--- src/rtl/cic_comp_pkg.sv ---
// Shared constants for the CIC compensation FIR: default widths, coefficients, FSM states.
package cic_comp_pkg;

    localparam int NTAPS_DEF  = 16;
    localparam int DECIM_DEF  = 2;
    localparam int IN_W_DEF   = 31;
    localparam int COEF_W_DEF = 18;
    localparam int OUT_W_DEF  = 24;
    localparam int SHIFT_DEF  = 17;

    // Symmetric Q1.17 inverse-sinc^5 response; the taps sum to unity DC gain.
    localparam logic signed [COEF_W_DEF-1:0] COEFS [NTAPS_DEF] = '{
        -18'sd311,   -18'sd1203,  18'sd1587,   18'sd3469,
        -18'sd2919,  -18'sd9671,  18'sd5023,   18'sd69561,
         18'sd69561,  18'sd5023, -18'sd9671,  -18'sd2919,
         18'sd3469,   18'sd1587, -18'sd1203,  -18'sd311
    };

    function automatic int coef_sum();
        int s = 0;
        for (int k = 0; k < NTAPS_DEF; k++) s += int'(COEFS[k]);
        return s;
    endfunction

    localparam int COEF_SUM = coef_sum();

    typedef enum logic [1:0] {
        IDLE  = 2'd0,
        MAC   = 2'd1,
        FLUSH = 2'd2,
        DONE  = 2'd3
    } state_t;

endpackage

--- src/rtl/cic_comp_mac.sv ---
// Registered multiplier, accumulator and round/shift/saturate stage of the compensation FIR.
// Define CIC_COMP_ROUND_EN to round half up before the shift; otherwise the shift truncates.
module cic_comp_mac
    import cic_comp_pkg::*;
#(
    parameter int IN_W   = IN_W_DEF,
    parameter int COEF_W = COEF_W_DEF,
    parameter int OUT_W  = OUT_W_DEF,
    parameter int SHIFT  = SHIFT_DEF,
    parameter int ACC_W  = IN_W_DEF + COEF_W_DEF + 4
) (
    input  logic                     clk,
    input  logic                     rst,
    input  logic                     clear,
    input  logic                     en,
    input  logic                     last,
    input  logic signed [IN_W-1:0]   sample,
    input  logic signed [COEF_W-1:0] coef,
    output logic signed [OUT_W-1:0]  result
);

    localparam int PROD_W = IN_W + COEF_W;

    logic signed [PROD_W-1:0] prod;
    logic                     prod_vld;
    logic signed [ACC_W-1:0]  acc;
    logic signed [ACC_W-1:0]  acc_rnd;
    logic signed [ACC_W-1:0]  shifted;
    logic signed [OUT_W-1:0]  sat;

    // NOTE: state registers use non-blocking assignments so every flop samples pre-edge values.
    always_ff @(posedge clk) begin
        if (rst) begin
            prod     <= '0;
            prod_vld <= 1'b0;
            acc      <= '0;
            result   <= '0;
        end else begin
            prod_vld <= en;
            if (en)
                prod <= PROD_W'(sample) * PROD_W'(coef);
            if (clear)
                acc <= '0;
            else if (prod_vld)
                acc <= acc + ACC_W'(prod);
            if (last)
                result <= sat;
        end
    end

`ifdef CIC_COMP_ROUND_EN
    localparam logic signed [ACC_W-1:0] HALF = ACC_W'(1) <<< (SHIFT - 1);
    assign acc_rnd = acc + HALF;
`else
    assign acc_rnd = acc;
`endif

    assign shifted = acc_rnd >>> SHIFT;

    // NOTE: sat gets a value on every path so this block cannot infer a latch.
    always_comb begin
        sat = shifted[OUT_W-1:0];
        if (!((&shifted[ACC_W-1:OUT_W-1]) || !(|shifted[ACC_W-1:OUT_W-1]))) begin
            if (shifted[ACC_W-1])
                sat = {1'b1, {(OUT_W-1){1'b0}}};
            else
                sat = {1'b0, {(OUT_W-1){1'b1}}};
        end
    end

endmodule

--- src/rtl/cic_comp_fir.sv ---
// Decimating CIC droop-compensation FIR with one time-multiplexed MAC over a circular buffer.
// Optional CIC_COMP_ROUND_EN selects round-half-up instead of truncation (see cic_comp_mac).
module cic_comp_fir
    import cic_comp_pkg::*;
#(
    parameter int NTAPS  = NTAPS_DEF,
    parameter int DECIM  = DECIM_DEF,
    parameter int IN_W   = IN_W_DEF,
    parameter int COEF_W = COEF_W_DEF,
    parameter int OUT_W  = OUT_W_DEF,
    parameter int SHIFT  = SHIFT_DEF
) (
    input  logic                    clk,
    input  logic                    rst,
    input  logic signed [IN_W-1:0]  in_data,
    input  logic                    in_clk,
    output logic signed [OUT_W-1:0] out_data,
    output logic                    out_valid,
    output logic                    busy,
    output logic                    overrun
);

    localparam int PW    = $clog2(NTAPS);
    localparam int PHW   = (DECIM > 1) ? $clog2(DECIM) : 1;
    localparam int ACC_W = IN_W + COEF_W + PW;

    state_t                  state;
    logic                    in_clk_q;
    logic                    rise;
    logic                    accept;
    logic                    start;
    logic [PW-1:0]           wr_ptr;
    logic [PW-1:0]           tap;
    logic [PW-1:0]           rd_idx;
    logic [PHW-1:0]          phase;
    logic                    flush_cnt;
    logic signed [IN_W-1:0]  sample_buf [NTAPS];
    logic signed [COEF_W-1:0] coef;

    assign busy      = (state == MAC) || (state == FLUSH);
    assign out_valid = (state == DONE);
    assign rise      = in_clk && !in_clk_q;
    assign accept    = rise && !busy;
    assign start     = accept && (phase == PHW'(DECIM - 1));

    always_ff @(posedge clk) begin
        if (rst) begin
            in_clk_q <= 1'b0;
            wr_ptr   <= '0;
            phase    <= '0;
            overrun  <= 1'b0;
        end else begin
            in_clk_q <= in_clk;
            if (accept) begin
                wr_ptr <= wr_ptr + PW'(1);
                phase  <= (phase == PHW'(DECIM - 1)) ? '0 : phase + PHW'(1);
            end
            if (rise && busy)
                overrun <= 1'b1;
        end
    end

    // NOTE: the sample buffer is reset entry by entry because the filter must read zeros before it fills.
    always_ff @(posedge clk) begin
        if (rst) begin
            for (int i = 0; i < NTAPS; i++) sample_buf[i] <= '0;
        end else if (accept) begin
            sample_buf[wr_ptr] <= in_data;
        end
    end

    always_ff @(posedge clk) begin
        if (rst) begin
            state     <= IDLE;
            tap       <= '0;
            flush_cnt <= 1'b0;
        end else begin
            case (state)
                IDLE, DONE: begin
                    state     <= start ? MAC : IDLE;
                    tap       <= '0;
                    flush_cnt <= 1'b0;
                end
                MAC: begin
                    tap <= tap + PW'(1);
                    if (tap == PW'(NTAPS - 1))
                        state <= FLUSH;
                end
                FLUSH: begin
                    flush_cnt <= 1'b1;
                    if (flush_cnt)
                        state <= DONE;
                end
                default: state <= IDLE;
            endcase
        end
    end

    // Newest sample sits just behind wr_ptr, so tap k reads k entries further back.
    assign rd_idx = wr_ptr - PW'(1) - tap;
    assign coef   = COEF_W'(COEFS[tap]);

    cic_comp_mac #(
        .IN_W   (IN_W),
        .COEF_W (COEF_W),
        .OUT_W  (OUT_W),
        .SHIFT  (SHIFT),
        .ACC_W  (ACC_W)
    ) u_mac (
        .clk    (clk),
        .rst    (rst),
        .clear  (start),
        .en     (state == MAC),
        .last   ((state == FLUSH) && flush_cnt),
        .sample (sample_buf[rd_idx]),
        .coef   (coef),
        .result (out_data)
    );

endmodule

--- config.mk ---
export PLATFORM = ihp-sg13g2
export DESIGN_NAME = cic_comp_fir
export DESIGN_NICKNAME = d
export VERILOG_FILES = /design/src/rtl/cic_comp_pkg.sv /design/src/rtl/cic_comp_mac.sv /design/src/rtl/cic_comp_fir.sv
export SDC_FILE = /design/constraint.sdc
export NUM_CORES = 2
export LEC_CHECK = 0
export CORE_MARGIN = 24
export CORE_UTILIZATION = 44
export DETAILED_ROUTE_END_ITERATION = 12
export DONT_BUFFER_PORTS = 1
export PLACE_DENSITY = 0.65
export SYNTH_ARGS = -nofsm -noshare
export SYNTH_HDL_FRONTEND = slang
export SYNTH_SLANG_ARGS = --single-unit
--- constraint.sdc ---
create_clock -name clk -period 5.3 [get_ports clk]
set_input_delay 0.795 -clock clk [delete_from_list [all_inputs] [get_ports clk]]
set_output_delay 0.795 -clock clk [all_outputs]
set_load 0.02 [all_outputs]
==> results.md <==
- Routed wire length: 381000 microns
- Worst hold-check slack: 0.298 ns
- Post-cts hold buffer count: 0
- Area of the core region: 302000 sq um
- Crit path from: tap[1]
- Final setup slack of the worst path: -0.484 ns
- Reg-to-reg startpoint: tap[1]
- Average vias per placed instance: 6.30
- Shortest clock period the worst path allows after layout: 5.78 ns
- DRC marker count from the first detailed-route iteration: 6679
- Number of clock sinks seen by CTS: 636
- Worst Setup End Kind: flop
- Placed cell count: 12986
- Clock latency of the later-clocked register in the worst-skew pair: 0.37 ns
- PwrDens: 252 nW/um^2
- Final hold vios: 0
- Cell mode on critical path: sg13g2_buf_1
- Die height: 599 microns
- Kind of start point of the critical path: flop
- Mean instance size in the synthesized netlist: 12.8 sq um
- Via count of the first global-routing pass: 78582
- Chip Width: 599 microns
- Maximum root-to-sink buffer count: 3
- Number of tap instances: 0
- Share of the synthesized area in the top cell type: 23.4%
- Per-cell routed wire length: 28.6 microns
- Top flip-flop cell by instance count after synthesis: sg13g2_dfrbpq_1
- Final HPWL DP: 312000 microns
- Final critical-path share of the clock period: 109%
- Synthesized cell area: 133000 sq um
- Maximum number of pins on one net before global-route repair: 562
- Top fanout value on the critical path: 8
- Via count: 83977
- Overall power: 40300 uW
- Initial Util: 44.2%
- Violated checks: fanout limit, setup timing
- Setup_tns: -4.41 ns
- Ant diodes: 0
- Input/output buffers: 0
- CTS H-Tree Depth: 4
- Net count, final: 13365
- Global-route congestion overflow total: 0
- Busiest metal layer after global routing: Metal2
- Clock tree root driver cell: sg13g2_buf_16
- Fmax: 173 MHz
- Total GRT Usage: 13.1%
- Leakage Power: 9.71 uW
- P&R area growth vs syn: 19.6%
- Number of violations of the max-capacitance limit: 0
- Metal3 track demand over resource in global routing: 20.4%
- Required time worst endpoint: 5.51 ns
- Slowest stage delay, CP: 0.33 ns
- Pins over their fanout limit: 1
- Run status: finished with violations
- Placed Instance Area: 152000 sq um
- Clock tree from TritonCTS: built
- Least-Margin Pin Slew: 0.705 ns
- Launch instance of the worst min-delay path: sample_buf[4][25]
- Top cells by area in the synthesized netlist: sg13g2_dfrbpq_1 23%, sg13g2_xnor2_1 8.2%, sg13g2_o21ai_1 7.3%, sg13g2_nand2_1 7.0%, sg13g2_buf_1 4.9%
- Max Clock Skew: 0.0192 ns
- Slowest-stage cell, CP: sg13g2_a221oi_1
- Die area: 358000 sq um
- Arrival @ worst endpoint: 6.00 ns
- Number of ports placed on the die boundary: 61
- Flops & latches, synth: 636
- Wire length of the first global-routing pass: 562000 microns
- Share of layout cells above drive strength 1: 9.31%
- Worst-path clk slew: 0.03 ns
- RePlAce Congestion: 0.629
- Final setup vio count: 18
- Final non-filler cell area: 160000 sq um
- Synth Instances: 10428
- Maximum resistive drop on vdd: 47.0 mV
- First-pass DRT Iterations: 5
- Inserted Clock Buffers: 97
- Warnings, synthesis: 1
- Hold Path Class: flop to flop
- Row Count: 145
- Post-DRT Antenna Nets: 0
- Setup CP Type: flop to flop
- Slew Viols, Final: 0
- Slew margin rel.: 71.9%
- Fraction of the yosys area taken by sequential cells: 23.4%
- Unrepaired setup endpoints after global routing: true
- Metal2 demand-to-capacity share in global routing: 30.6%
- DRC errors left: 0
- Top cell type by total area after synthesis: sg13g2_dfrbpq_1
- Cell variety after synth: 42
- Final cell count without fillers: 13332
- Initial antenna violation count: 0
- GR Metal4 Demand/Resource: 2.30%
through the flow:
stage | util, % | worst slack [ns]
detailed placement | 50.4 | -0.602
global placement | 50.3 | -0.589
finish | 52.9 | -0.484
global route | 52.9 | -0.870
CTS | 52.2 | -0.360
floorplan | - | 0.437
layer usage:
metal   share of wire [%]  routed length, microns  vias up
Metal1                  -                       -    41008
Metal2                 46                  174000    37995
Metal3                 42                  161000     4766
Metal4                 11                   43600      208
Metal5               0.70                    2660        -
layout by cell type, fill, tap and decap left out, drive strengths merged:
master,instances
o21ai,1074
dfrbpq,636
nor2b,109
nand4,174
tiehi,636
or3,65
a21o,288
nand2b,582
nor2,706
inv,168
buf,3893
and2,170
and3,77
a21oi,606
or4,20
or2,114
xnor2,757
mux2,292
nand3b,36
nor4,73
and4,63
nand3,369
a22oi,310
a221oi,280
mux4,49
xor2,240
nor3,247
nand2,1298
logic make-up (layout without fill, tap and decap cells):
family,Yosys count,in the layout,synth area share (%)
and+or+nand+nor,4103,4103,26.6
AOI/OAI and AO/OA,2558,2558,19.8
DFF,636,636,23.4
xor gates and xnor gates,997,997,10.8
other,1,636,0.00544
buffers and inverters,1792,4061,14.0
muxes,341,341,5.37
power breakdown:
part | switching (uW) | total [uW] | internal, uW
clock network | 1530 | 4200 | 2660
registers | 64.7 | 6710 | 6650
logic | 15600 | 29300 | 13700
total | 17200 | 40300 | 23000
final cells by class:
class | count | area [sq um]
fillers | 17830 | 142000
multi-input cells | 7999 | 84200
repair buffers | 3796 | 34300
flip-flops and latches | 636 | 31200
tie cells | 636 | 4620
clock buffers | 97 | 4400
inverters | 165 | 911
clock inverters | 3 | 18.1
path summary, 6_finish.rpt:
kind / endpoint / slack, ns / cells past startpoint
worst max register to register: u_mac.prod[46] / -0.48 / 43
worst min register to register: sample_buf[4][25] / 0.30 / 2
worst min-delay path: sample_buf[4][25] / 0.30 / 2
worst max-delay path: u_mac.prod[46] / -0.48 / 43
cell usage after synthesis (all sizes together) (49+ instances only):
library cell     n
nor3           247
a21oi          606
nor4            73
a22oi          310
nand4          174
nor2b          109
or3             65
nand3          369
and4            63
xnor2          757
inv            165
dfrbpq         636
o21ai         1074
nand2b         582
and3            77
buf           1627
mux4            49
xor2           240
a21o           288
nand2         1298
or2            114
a221oi         280
and2           170
nor2           706
mux2           292
flip-flops by register name, summed over array words and instances (netlist names):
signal and flops:
sample_buf 496, u_mac.acc 53, u_mac.prod 48, u_mac.result 24, tap 4, wr_ptr 4
state 2, flush_cnt 1, in_clk_q 1, overrun 1, phase 1, u_mac.prod_vld 1
critical path, delay by kind of cell, from the launching register on:
kind,cells,cell delay (ns)
flops,1,0.18
simple gates,10,1.37
xor+xnor,5,0.77
buf+inv,12,1.36
compound gates,16,1.93
timing repair:
item                                    in CTS  in global routing
pin swaps                                  156                246
endpoints found under the setup margin      22                 35
resized for setup                           70                192
setup buffers                              115                165
Power figures use the tool's default switching activity.
